## src/rtl/alarm_timer_pkg.sv

```systemverilog
// Shared types and constants for the alarm timer bank.
package alarm_timer_pkg;

  typedef enum logic [1:0] {
    IDLE,
    COUNT,
    DONE
  } timer_state_t;

  // Power-on delays for the four named intervals.
  localparam logic [3:0] ARM_DELAY_DFLT       = 4'd6;
  localparam logic [3:0] DRIVER_DELAY_DFLT    = 4'd8;
  localparam logic [3:0] PASSENGER_DELAY_DFLT = 4'd15;
  localparam logic [3:0] ALARM_ON_DFLT        = 4'd10;

  // Slot indices of the named intervals.
  localparam int unsigned ARM_DELAY_IDX       = 0;
  localparam int unsigned DRIVER_DELAY_IDX    = 1;
  localparam int unsigned PASSENGER_DELAY_IDX = 2;
  localparam int unsigned ALARM_ON_IDX        = 3;

  // Default for one of the named slots; callers handle slots beyond index 3.
  function automatic logic [3:0] named_default(input int unsigned idx);
    case (idx)
      ARM_DELAY_IDX:       named_default = ARM_DELAY_DFLT;
      DRIVER_DELAY_IDX:    named_default = DRIVER_DELAY_DFLT;
      PASSENGER_DELAY_IDX: named_default = PASSENGER_DELAY_DFLT;
      ALARM_ON_IDX:        named_default = ALARM_ON_DFLT;
      default:             named_default = '1;
    endcase
  endfunction

endpackage

```

## src/rtl/alarm_timer_bank_tick_prescaler.sv

```systemverilog
// Free-running tick divider: counts 0..TICK_DIV-1 while enabled, tick on the last count.
module tick_prescaler #(
  parameter int unsigned TICK_DIV = 4
) (
  input  logic clock,
  input  logic reset,
  input  logic clear,
  input  logic enable,
  output logic tick
);

  localparam int unsigned CNT_W = (TICK_DIV > 2) ? $clog2(TICK_DIV) : 1;
  localparam logic [CNT_W-1:0] LAST = CNT_W'(TICK_DIV - 1);

  logic [CNT_W-1:0] count;

  // Prescale counter with synchronous clear; holds its value while disabled.
  always_ff @(posedge clock) begin
    if (reset || clear) begin
      count <= '0;
    end else if (enable) begin
      count <= (count == LAST) ? '0 : count + CNT_W'(1);
    end
  end

  assign tick = enable && (count == LAST);

endmodule

```

## src/rtl/alarm_timer_bank.sv

```systemverilog
// Reprogrammable delay-parameter store with an integrated countdown engine.
// Build option: ALARM_TICK_PRESCALE_EN divides the countdown rate by TICK_DIV.
module alarm_timer_bank
  import alarm_timer_pkg::*;
#(
  parameter int unsigned NUM_PARAMS = 4,
  parameter int unsigned VALUE_W    = 4,
  parameter int unsigned TICK_DIV   = 4
) (
  input  logic                          clock,
  input  logic                          reset,
  input  logic                          reprogram,
  input  logic [$clog2(NUM_PARAMS)-1:0] param_sel,
  input  logic [VALUE_W-1:0]            time_value,
  input  logic [$clog2(NUM_PARAMS)-1:0] interval,
  input  logic                          start_timer,
  input  logic                          abort,
  output logic [VALUE_W-1:0]            value,
  output logic [VALUE_W-1:0]            remaining,
  output logic                          busy,
  output logic                          expired
);

  localparam int unsigned IDX_W = $clog2(NUM_PARAMS);
  localparam logic [IDX_W:0] NUM_P = NUM_PARAMS[IDX_W:0];

  logic [VALUE_W-1:0] slots [NUM_PARAMS];
  timer_state_t       state;
  logic               tick;

`ifdef ALARM_TICK_PRESCALE_EN
  tick_prescaler #(
    .TICK_DIV (TICK_DIV)
  ) u_prescaler (
    .clock  (clock),
    .reset  (reset),
    .clear  (start_timer || abort),
    .enable (state == COUNT),
    .tick   (tick)
  );
`else
  assign tick = 1'b1;
`endif

  // Parameter slots: named defaults at reset, out-of-range writes dropped.
  always_ff @(posedge clock) begin
    if (reset) begin
      for (int unsigned i = 0; i < NUM_PARAMS; i++) begin
        slots[i] <= (i < 4) ? VALUE_W'(named_default(i)) : '1;
      end
    end else if (reprogram && ({1'b0, param_sel} < NUM_P)) begin
      slots[param_sel] <= time_value;
    end
  end

  // Zero-latency read of the selected slot; out-of-range reads as zero.
  always_comb begin
    value = '0;
    if ({1'b0, interval} < NUM_P) begin
      value = slots[interval];
    end
  end

  // Countdown FSM with registered busy/expired; start loads the pre-write slot value.
  always_ff @(posedge clock) begin
    if (reset || abort) begin
      state     <= IDLE;
      remaining <= '0;
      busy      <= 1'b0;
      expired   <= 1'b0;
    end else if (start_timer) begin
      remaining <= value;
      if (value != '0) begin
        state   <= COUNT;
        busy    <= 1'b1;
        expired <= 1'b0;
      end else begin
        state   <= DONE;
        busy    <= 1'b0;
        expired <= 1'b1;
      end
    end else begin
      case (state)
        COUNT: begin
          if (tick) begin
            remaining <= remaining - VALUE_W'(1);
            if (remaining == VALUE_W'(1)) begin
              state   <= DONE;
              busy    <= 1'b0;
              expired <= 1'b1;
            end
          end
        end
        DONE: begin
          state   <= IDLE;
          expired <= 1'b0;
        end
        default: begin
          state   <= IDLE;
          busy    <= 1'b0;
          expired <= 1'b0;
        end
      endcase
    end
  end

endmodule
```

## config.mk

```make
export PLATFORM = ihp-sg13g2
export DESIGN_NAME = alarm_timer_bank
export DESIGN_NICKNAME = d
export VERILOG_FILES = /design/src/rtl/alarm_timer_pkg.sv /design/src/rtl/alarm_timer_bank_tick_prescaler.sv /design/src/rtl/alarm_timer_bank.sv
export SDC_FILE = /design/constraint.sdc
export NUM_CORES = 1
export LEC_CHECK = 0
export ABC_CLOCK_PERIOD_IN_PS = 1300
export BUFFER_PORTS_ARGS = -buffer_cell sg13g2_buf_1
export CAP_MARGIN = 15
export CORE_ASPECT_RATIO = 1.1
export CORE_UTILIZATION = 40
export DETAILED_ROUTE_END_ITERATION = 7
export PLACE_DENSITY = 0.73
export SETUP_SLACK_MARGIN = 0.15
export SLEW_MARGIN = 25
export SYNTH_ARGS = -nofsm -noshare
export SYNTH_HDL_FRONTEND = slang
export SYNTH_SLANG_ARGS = --single-unit
```

## constraint.sdc

```tcl
create_clock -name clock -period 1.3 [get_ports clock]
set_input_delay 0.325 -clock clock [delete_from_list [all_inputs] [get_ports clock]]
set_output_delay 0.325 -clock clock [all_outputs]
set_load 0.005 [all_outputs]
```

---- Word-level counts from Yosys, hierarchy flattened ----
Memories as Yosys holds them, arrays and structs flattened.
Index checks and enable logic that the tools add are counted.
storage, ports and cells
  flip-flop bits (word level) ............. 8
  bits in writable memories ............... 16
  bits of input ports ..................... 13
  output and inout bits ................... 10
  logic and storage cells ................. 38
  memories ................................ 1
memory list
  name   words  bits a word  rd ports  clocked after Yosys merged registers in  wr ports  RTL line                RTL
  slots  4      4            1         0                                        4         alarm_timer_bank.sv:27  logic [VALUE_W-1:0] slots [NUM_PARAMS];
operators by class
  add/subtract/negate cells ............... 1
  equality and inequality tests ........... 5
  mux-type cells .......................... 22
  reduce and logical (&&, ||, !) cells .... 5
operators by type and width
  operator                                                               number
  1-bit 2-to-1 mux                                                       13
  4-bit 2-to-1 mux                                                       3
  2-bit 2-to-1 mux                                                       5
  4-bit by 1-bit equality test with 1-bit output, second input constant  1
  4-bit nonzero test                                                     1
  4-bit OR reduction                                                     1
  4-bit by 1-bit subtractor with 4-bit output, second input constant     1
  3-bit inequality test, second input constant                           1
  2-bit by 1-bit equality test with 1-bit output, second input constant  1
  2-bit equality test, second input constant                             1
  2-bit inequality test, second input constant                           1
  1-bit case mux with 2 select lines                                     1
  2-bit AND reduction                                                    1
  2-bit nonzero test                                                     1
  1-bit logical OR                                                       1

---- Longest topological paths before layout ----
Gate-level depths: netlist of run 1.
  depth after elaboration ................. 5
  mapped depth ............................ 6
  depth with buffers taken out ............ 5

---- Worst setup path after synthesis of run 1 ----
Ideal clock, no wire load.
  path kind ............................... input port to flip-flop
  from .................................... in interval[0]
  to ...................................... reg expired
  library setup time ...................... 0.126 ns
  arrival time ............................ 1.001 ns
  required time ........................... 1.174 ns
  slack ................................... 0.173 ns
  stages on the path ...................... 6
  path buffers ............................ 1
  cell sequence ........................... buf_8 -> mux4_1 -> nor4_2 -> nand2b_1 -> nand2b_2 -> nor3_2
on the way
  longest elaborated chain between the ends .. 4
ends and longest elaborated chain
  element                 RTL line                RTL
  start: declaration      alarm_timer_bank.sv:15  input logic [$clog2(NUM_PARAMS)-1:0] interval,
  memory read 4 x 4 bit   -
  net value[0]            alarm_timer_bank.sv:18  output logic [VALUE_W-1:0] value,
  4-bit nonzero test      alarm_timer_bank.sv:73  if (value != '0) begin
  1-bit 2-to-1 mux        alarm_timer_bank.sv:73
  1-bit 2-to-1 mux        alarm_timer_bank.sv:71  end else if (start_timer) begin
  end signal: assignment  alarm_timer_bank.sv:70  expired <= 1'b0;
  end signal: assignment  alarm_timer_bank.sv:76  expired <= 1'b0;
  end signal: assignment  alarm_timer_bank.sv:80  expired <= 1'b1;
  end: declaration        alarm_timer_bank.sv:21  output logic expired
The timed path passes the listed nets, and every way through them passes these cells.
A chain may end at the register's enable or synchronous reset.

---- Worst setup path in the final report of run 1 ----
  from .................................... in interval[0]
  to ...................................... out value[2]
on the way
  longest elaborated chain between the ends .. 1
ends and longest elaborated chain
  element                RTL line
  memory read 4 x 4 bit  -
  end: declaration       alarm_timer_bank.sv:18
Every way passes these cells.

==> results.sh, run 1 <==
export IMPL_irDropWorstVdd_mv=5.543
export IMPL_grt_pass1_vias=934
export IMPL_synth_most_common_cell="dfrbpq_1"
export IMPL_synth_top_area_share_pct=52.27
export IMPL_fmax_mhz=898.5
export IMPL_dieArea_um2=11760
export IMPL_tightestPinTransition_ns=0.3070
export IMPL_cts_sinks=23
export IMPL_vias=847
export IMPL_holdCritPathClass="reg2reg"
export IMPL_start_util_pct=43.12
export IMPL_synthDistinctLibCells=23
export IMPL_status="completed"
export IMPL_whs_ns=0.3166
export IMPL_grtUsageTotal_pct=4.753
export IMPL_fin_ws_ns=0.1870
export IMPL_cts_tree="built"
export IMPL_total_power_mw=1.393
export IMPL_power_density_nw_per_um2=533.6
export IMPL_dp_slack_ns=-0.02837
export IMPL_wirelength_mm=3.589
export IMPL_relSlewSlack_pct=87.76
export IMPL_avgSynthCellArea_um2=20.14
export IMPL_synthTopCellsByArea="dfrbpq_1 (52%), mux2_1 (12%), mux4_1 (7.1%)"
export IMPL_reg2reg_slack_ns=0.31
export IMPL_drv_cap=0
export IMPL_drtIter0Drc=51
export IMPL_fin_skew_ns=0.004553
export IMPL_power_static_leakage_nw=158.9
export IMPL_antenna_found_initial=0
export IMPL_dpl_cell_area_um2=2489
export IMPL_end_kind="output pin"
export IMPL_cts_hold_buffers=0
export IMPL_clk_pin_slew_ns=0.04
export IMPL_rsz0062_at_grt="false"
export IMPL_vias_per_cell=5.165
export IMPL_dp_hpwl_mm=2.918
export IMPL_ys_flop_type="dfrbpq_1"
export IMPL_layout_drive_gt1_share_pct=7.927
export IMPL_critPathMaxFanout=4
export IMPL_synth_warnings=1
export IMPL_syn_inst=107
export IMPL_final_nets=178
export IMPL_yosysSeqAreaShare_pct=52.27
export IMPL_reg2reg_depth=6
export IMPL_setup_worst_path_class="in2out"
export IMPL_rows=19
export IMPL_cts_buffers=5
export IMPL_critPathLaunchType="input pin"
export IMPL_antenna_cells=0
export IMPL_drv_fanout=0
export IMPL_report_final_slew_viol_count=0
export IMPL_cts_max_level=2
export IMPL_ant_nets=0
export IMPL_reg2reg_to="expired$_SDFFE_PP0P_"
export IMPL_final_area_um2=2611
export IMPL_grt_max_degree=9
export IMPL_holdCritStartpoint="slots[0][0]$_SDFFCE_PN0P_"
export IMPL_r2r_start="slots[2][0]$_SDFFCE_PN1P_"
export IMPL_core_um2=4999
export IMPL_drcViolationCount=0
export IMPL_cp_required_ns=0.98
export IMPL_taps=0
export IMPL_yosys_register_bits=23
export IMPL_yosys_area_top_type="dfrbpq_1"
export IMPL_clockBufferDepth=2
export IMPL_area_growth_synth_to_final_pct=21.13
export IMPL_dr_pass1_iters=4
export IMPL_pin_count=23
export IMPL_root_buffer="buf_4"
export IMPL_overflow=0
export IMPL_wl_per_cell_um=21.88
export IMPL_setup_viol=0
export IMPL_finalHoldViolCount=0
export IMPL_min_period_over_period_pct=85.61
export IMPL_synthesis_area_um2=2156
export IMPL_min_to="slots[0][0]$_SDFFCE_PN0P_"
export IMPL_min_period_ns=1.113
export IMPL_arrival_ns=0.79
export IMPL_clock_latency_ns=0.19
export IMPL_grt_pass1_wl_mm=5.875
export IMPL_port_buffers=22
export IMPL_place_gp_congestion=0.4916
export IMPL_synth_common_cells="dfrbpq_1 (23), mux2_1 (14), or2_1 (9)"
export IMPL_fp_dieH_um=112.0
export IMPL_die_x_um=105.0
export IMPL_whs_path_depth=2
[state kept, by name (all words and copies together), names as in the netlist]
register   count
state          1
remaining      4
slots         16
busy           1
expired        1
[what timing repair did]
action | CTS | global route
endpoints found under the setup margin | 4 | 3
setup buffers | 3 | 0
gates resized for setup | 4 | 2
pin swaps | 0 | 0
[metrics by stage]
step	utilization, %	TNS (ns)	cells
floorplan	-	0	129
global placement	49.80	0	155
detailed placement	49.80	-0.04719	155
CTS	52.16	0	164
global route	52.23	0	164
finish	52.23	0	164
[critical path, cell delays in order]
cell and delay, ns:
buf_8 0.06, mux4_1 0.23, buf_1 0.09, buf_2 0.08
[per-layer routing]
| metal | wire (um) | global-route usage (%) | up-vias |
|---|---|---|---|
| Metal1 | - | - | 482 |
| Metal5 | 0 | 0 | - |
| Metal2 | 1933 | 11.93 | 361 |
| Metal4 | 30 | 0 | 0 |
| Metal3 | 1625 | 7.594 | 4 |
[cells by family after synthesis]
family / share of synthesized area (%)
buffers and inverters: 3.620
other: 0.3367
and+or+nand+nor: 18.43
muxes: 18.86
xor gates and xnor gates: 2.694
AOI/OAI and AO/OA: 3.788
DFF: 52.27
[how the worst max path moves through the flow]
stage,from,to
2_1_floorplan,interval[0],expired$_SDFFE_PP0P_
3_3_place_gp,interval[0],expired$_SDFFE_PP0P_
6_report,interval[0],value[2]
3_5_place_dp,interval[0],expired$_SDFFE_PP0P_
4_1_cts,interval[1],value[2]
5_1_grt,interval[0],value[1]
[where the power goes]
group          internal (mW)  switching, mW
Combinational         0.0713         0.0644
Clock                  0.144          0.150
Sequential             0.952         0.0116
Total                   1.17          0.226
[layout make-up]
type                       instances  area (um^2)
multi-input combinational         73        943.5
sequential                        23         1127
clock buffer                       5        72.58
clock inverter                     1        5.443
tie                               23        166.9
fill                             296         2388
inverter                           6        32.66
timing repair buffer              33        263.1
[layout by cell type, fill, tap and decap left out, drive strengths merged]
cell	instances
mux4	4
xnor2	1
a21oi	4
nor2b	6
nand2	2
or2	9
o21ai	5
dfrbpq	23
mux2	14
nor4	3
nor2	5
and2	1
nor3	6
inv	7
xor2	3
nand3	2
nand2b	8
tiehi	23
buf	38
Note: power is estimated with default switching activity, not from simulation.
==> inputs of run 2 (changes only) <==
Settings changed: CORE_ASPECT_RATIO 1.1 to not set, CORE_UTILIZATION 40 to 55, GPL_TIMING_DRIVEN set to 0, PLACE_DENSITY 0.73 to 0.92.
==> run 2 against run 1 <==
  * Clock power down 22%
  * Total power fell by 5.8%
  * Non-clock buffer count down 7
  * Setup slack gained 0.017 ns
  * Sequential share of layout area is 1.5 points higher
  * Fmax rose by 1.6%
  * Via count up 1.2%
  * Critical endpoint is now value[1]
  * Largest power group unchanged
==> results.sh, run 2 (synthesis results as in run 1) <==
export IMPL_status="completed"
export IMPL_taps=0
export IMPL_setup_viol=0
export IMPL_holdCritStartpoint="busy$_SDFFE_PP0P_"
export IMPL_dieArea_um2=9526
export IMPL_antenna_cells=0
export IMPL_holdCritPathClass="reg2reg"
export IMPL_cp_required_ns=0.98
export IMPL_cts_buffers=5
export IMPL_reg_top3="slots (16), remaining (4)"
export IMPL_dpl_cell_area_um2=2475
export IMPL_largest_reg_flops=16
export IMPL_clk_pin_slew_ns=0.06
export IMPL_grt_max_degree=9
export IMPL_tightestPinTransition_ns=0.4372
export IMPL_vias_per_cell=5.459
export IMPL_pin_count=23
export IMPL_start_util_pct=57.56
export IMPL_regMostFlops="slots"
export IMPL_cts_hold_buffers=0
export IMPL_r2r_start="slots[2][0]$_SDFFCE_PN1P_"
export IMPL_min_to="busy$_SDFFE_PP0P_"
export IMPL_final_nets=171
export IMPL_drcViolationCount=0
export IMPL_reg2reg_to="expired$_SDFFE_PP0P_"
export IMPL_ant_nets=0
export IMPL_cts_tree="built"
export IMPL_place_gp_congestion=0.5076
export IMPL_drtIter0Drc=61
export IMPL_grtUsageTotal_pct=5.504
export IMPL_antenna_found_initial=0
export IMPL_core_um2=3745
export IMPL_wl_metal4_um=13
export IMPL_irDropWorstVdd_mv=4.979
export IMPL_grt_pass1_vias=898
export IMPL_whs_ns=0.3211
export IMPL_cts_resized=0
export IMPL_min_period_over_period_pct=84.30
export IMPL_area_growth_synth_to_final_pct=17.17
export IMPL_rsz0062_at_grt="false"
export IMPL_reg2reg_depth=5
export IMPL_final_area_um2=2526
export IMPL_fin_util_pct=67.44
export IMPL_fp_dieH_um=97.60
export IMPL_critPathLaunchType="input pin"
export IMPL_clockBufferDepth=2
export IMPL_drv_fanout=0
export IMPL_reg2reg_slack_ns=0.29
export IMPL_final_common_cell="buf_1"
export IMPL_root_buffer="buf_2"
export IMPL_whs_path_depth=2
export IMPL_final_cell_mix="buf_1 (25), dfrbpq_1 (23), tiehi (23)"
export IMPL_critPathMaxFanout=4
export IMPL_port_buffers=20
export IMPL_drv_cap=0
export IMPL_grt_pass1_wl_mm=5.536
export IMPL_min_period_ns=1.096
export IMPL_end_kind="output pin"
export IMPL_vias=857
export IMPL_cts_max_level=2
export IMPL_power_density_nw_per_um2=519.9
export IMPL_dr_pass1_iters=4
export IMPL_relSlewSlack_pct=82.56
export IMPL_overflow=0
export IMPL_die_x_um=97.60
export IMPL_drt_metal2_wl_mm=1.806
export IMPL_setup_tns_final_ns=0
export IMPL_postCtsSetupRepairBufs=0
export IMPL_wirelength_mm=3.354
export IMPL_dp_hpwl_mm=2.609
export IMPL_setup_worst_path_class="in2out"
export IMPL_fmax_mhz=912.5
export IMPL_finalHoldViolCount=0
export IMPL_clock_latency_ns=0.20
export IMPL_report_final_slew_viol_count=0
export IMPL_route_metal3_wl_mm=1.533
export IMPL_fin_skew_ns=0.005698
export IMPL_power_static_leakage_nw=89.40
export IMPL_cts_sinks=23
export IMPL_wl_per_cell_um=21.36
export IMPL_arrival_ns=0.77
export IMPL_rows=16
export IMPL_layout_drive_gt1_share_pct=5.732
## run 2: changes by cell type in the layout (fill, tap and decap cells not counted)
cell   before  now
buf_2       4    5
buf_1      28   25
buf_4       5    0
## run 2: per-stage QoR
stage / setup WS, ns / instances / total power [mW]
2_1_floorplan: 0.1733 / 129 / 1.060
5_1_grt: 0.1659 / 157 / 1.359
3_5_place_dp: 0.02084 / 151 / 1.100
4_1_cts: 0.1943 / 157 / 1.319
6_report: 0.2041 / 157 / 1.313
3_3_place_gp: 0.03466 / 149 / 1.095
## run 2: routing by layer
layer	part of all wire, %	global-route usage, %
Metal2	54	14.05
Metal3	46	8.667
Metal4	0.39	0
Metal5	0	0
## run 2: worst max-delay path by stage
stage / end / cells after the start / startpoint / slack [ns]
finish: value[1] / 3 / interval[1] / 0.20
floorplan: expired$_SDFFE_PP0P_ / 6 / interval[0] / 0.17
global route: value[1] / 2 / slots[3][1]$_DFFE_PP_ / 0.17
detailed placement: slots[0][1]$_SDFFCE_PN1P_ / 5 / reprogram / 0.02
global placement: slots[0][1]$_SDFFCE_PN1P_ / 5 / reprogram / 0.03
CTS: value[1] / 3 / interval[1] / 0.19
## run 2: layout make-up
class | instances | area [um^2]
Clock buffer | 5 | 45.36
Inverter | 6 | 32.66
Buffer | 4 | 45.36
Tie cell | 23 | 166.9
Timing Repair Buffer | 22 | 159.7
Sequential cell | 23 | 1127
Multi-Input combinational cell | 73 | 943.5
Fill cell | 176 | 1219
Clock inverter | 1 | 5.443
## run 2: report_power, final
part | switching (mW) | internal [mW] | total [mW]
combinational | 0.0625 | 0.0653 | 0.128
sequential | 0.0114 | 0.945 | 0.957
clock | 0.149 | 0.0795 | 0.229
total | 0.223 | 1.09 | 1.31
## run 2: critical path, cell delays in order
cell	delay (ns)
buf_1	0.13
mux4_1	0.21
buf_1	0.10
==> inputs of run 3 (changes only) <==
Settings changed: ABC_CLOCK_PERIOD_IN_PS 1300 to 1100.
Clock period 1.3 ns to 1.1 ns, I/O delays scaled along.
==> run 3 against run 2 <==
  * Utilization rose by 6.7 points
  * Sequential share of layout area fell by 3.5 points
  * Sequential power rose by 19%
  * Combinational power rose by 45%
  * Register-to-register slack got worse by 0.20 ns
  * Total power rose by 21%
  * First-iteration DRC count rose by 64%
  * Clock skew fell by 0.00051 ns
  * Final area rose by 9.9%
  * Critical path type is now reg2out
  * Critical endpoint is now value[2]
==> results.sh, run 3 (synthesis results as in run 1) <==
export IMPL_fp_dieH_um=97.60
export IMPL_clock_latency_ns=0.20
export IMPL_relSlewSlack_pct=89.03
export IMPL_startpoint="slots[2][2]$_SDFFCE_PN1P_"
export IMPL_vias_per_cell=5.408
export IMPL_max_stage_delay_ns=0.22
export IMPL_vias=968
export IMPL_cp_slowest_cell="mux4_1"
export IMPL_cts_sinks=23
export IMPL_holdCritPathClass="in2reg"
export IMPL_layout_drive_gt1_share_pct=16.20
export IMPL_end_kind="output pin"
export IMPL_drv_cap=0
export IMPL_setup_worst_path_class="reg2out"
export IMPL_status="completed"
export IMPL_drcViolationCount=0
export IMPL_rsz0062_at_grt="true"
export IMPL_fin_skew_ns=0.005189
export IMPL_dp_hpwl_mm=2.937
export IMPL_route_metal3_wl_mm=1.534
export IMPL_clockBufferDepth=2
export IMPL_min_period_ns=1.061
export IMPL_total_power_mw=1.587
export IMPL_arrival_ns=0.79
export IMPL_dieArea_um2=9526
export IMPL_wl_metal4_um=92
export IMPL_setup_viol=0
export IMPL_power_static_leakage_nw=75.44
export IMPL_wirelength_mm=3.967
export IMPL_cp_required_ns=0.82
export IMPL_die_x_um=97.60
export IMPL_setup_tns_final_ns=0
export IMPL_clk_pin_slew_ns=0.07
export IMPL_irDropWorstVdd_mv=3.656
export IMPL_cp_cell_sequence="mux4_1 -> buf_1 -> buf_2"
export IMPL_wl_per_cell_um=22.16
export IMPL_cts_max_level=2
export IMPL_min_period_over_period_pct=96.43
export IMPL_final_cell_mix="buf_1 (41), tiehi (23), dfrbpq_1 (15)"
export IMPL_grtUsageTotal_pct=6.268
export IMPL_root_buffer="buf_2"
export IMPL_finalHoldViolCount=0
export IMPL_grt_pass1_vias=1002
export IMPL_power_density_nw_per_um2=571.9
export IMPL_critPathLaunchType="flip-flop"
export IMPL_rows=16
export IMPL_grt_pass1_wl_mm=6.379
export IMPL_fillers=174
export IMPL_overflow=0
export IMPL_grt_max_degree=9
export IMPL_drt_metal2_wl_mm=2.334
export IMPL_antenna_cells=0
export IMPL_cts_hold_buffers=0
export IMPL_final_common_cell="buf_1"
export IMPL_ant_nets=0
export IMPL_start_util_pct=57.56
export IMPL_drv_fanout=0
export IMPL_report_final_slew_viol_count=0
export IMPL_regMostFlops="slots"
export IMPL_cts_tree="built"
export IMPL_taps=0
export IMPL_tightestPinTransition_ns=0.2752
export IMPL_critPathMaxFanout=3
export IMPL_area_growth_synth_to_final_pct=28.79
export IMPL_reg_top3="slots (16), remaining (4)"
export IMPL_pin_count=23
export IMPL_fmax_mhz=942.8
export IMPL_antenna_found_initial=0
export IMPL_r2r_start="slots[2][2]$_SDFFCE_PN1P_"
export IMPL_largest_reg_flops=16
export IMPL_place_gp_congestion=0.4751
export IMPL_final_nets=193
export IMPL_core_um2=3745
export IMPL_drtIter0Drc=100
export IMPL_holdCritStartpoint="abort"
export IMPL_fin_util_pct=74.13
export IMPL_cts_buffers=5
export IMPL_port_buffers=20
export IMPL_top_layer="Metal5"
export IMPL_dr_pass1_iters=4
-- run 3: cell count changes in the layout (fill, tap and decap cells not counted), sizes merged --
cell,before,now
buf,31,53
-- run 3: final timing paths --
path	endpoint	slack (ns)	cells after the start
max reg2reg	expired$_SDFFE_PP0P_	0.09	6
max	value[2]	0.04	3
min reg2reg	busy$_SDFFE_PP0P_	0.32	2
min	state[0]$_SDFFE_PP0P_	0.29	3
-- run 3: power breakdown --
group,total [mW],switching [mW],internal (mW)
clock,0.267,0.173,0.0938
sequential,1.14,0.0141,1.12
combinational,0.185,0.0869,0.0977
total,1.59,0.274,1.31
-- run 3: metrics by stage --
step / std cells / area, um^2 / setup slack [ns] / hold WS (ns)
2_1_floorplan: 129 / 2351 / 0.04848 / 0.2831
3_3_place_gp: 149 / 2497 / -0.01856 / 0.2931
3_5_place_dp: 151 / 2511 / -0.04093 / 0.3044
4_1_cts: 169 / 2676 / 0.08525 / 0.2783
5_1_grt: 179 / 2776 / -0.02490 / 0.2688
6_report: 179 / 2776 / 0.03931 / 0.2858
-- run 3: worst max-delay path: cells and delay by family (launching register included) --
family                 cells  cell delay, ns
muxes                      1            0.22
DFF                        1            0.20
buffers and inverters      2            0.17
-- run 3: repair_timing --
item                       4_1_cts  5_1_grt
gates cloned                     0        0
pin swaps                        0        6
resized for setup                9        8
setup endpoints to repair        7       10
setup buffers                   12       10
-- run 3: area by class of cell --
type,instances,area [um^2],share of cell area (%)
multi-input combinational,73,987.0,35.56
clock inverter,1,5.443,0.1961
sequential,23,1141,41.11
inverter,6,32.66,1.176
tie,23,166.9,6.013
clock buffer,5,45.36,1.634
buffer,4,67.13,2.418
timing repair buffer,44,330.2,11.90
-- run 3: routing by layer --
metal | track usage, % | vias up
Metal2 | 17.94 | 430
Metal1 | - | 509
Metal4 | 0 | 2
Metal5 | 0 | -
Metal3 | 8.434 | 27
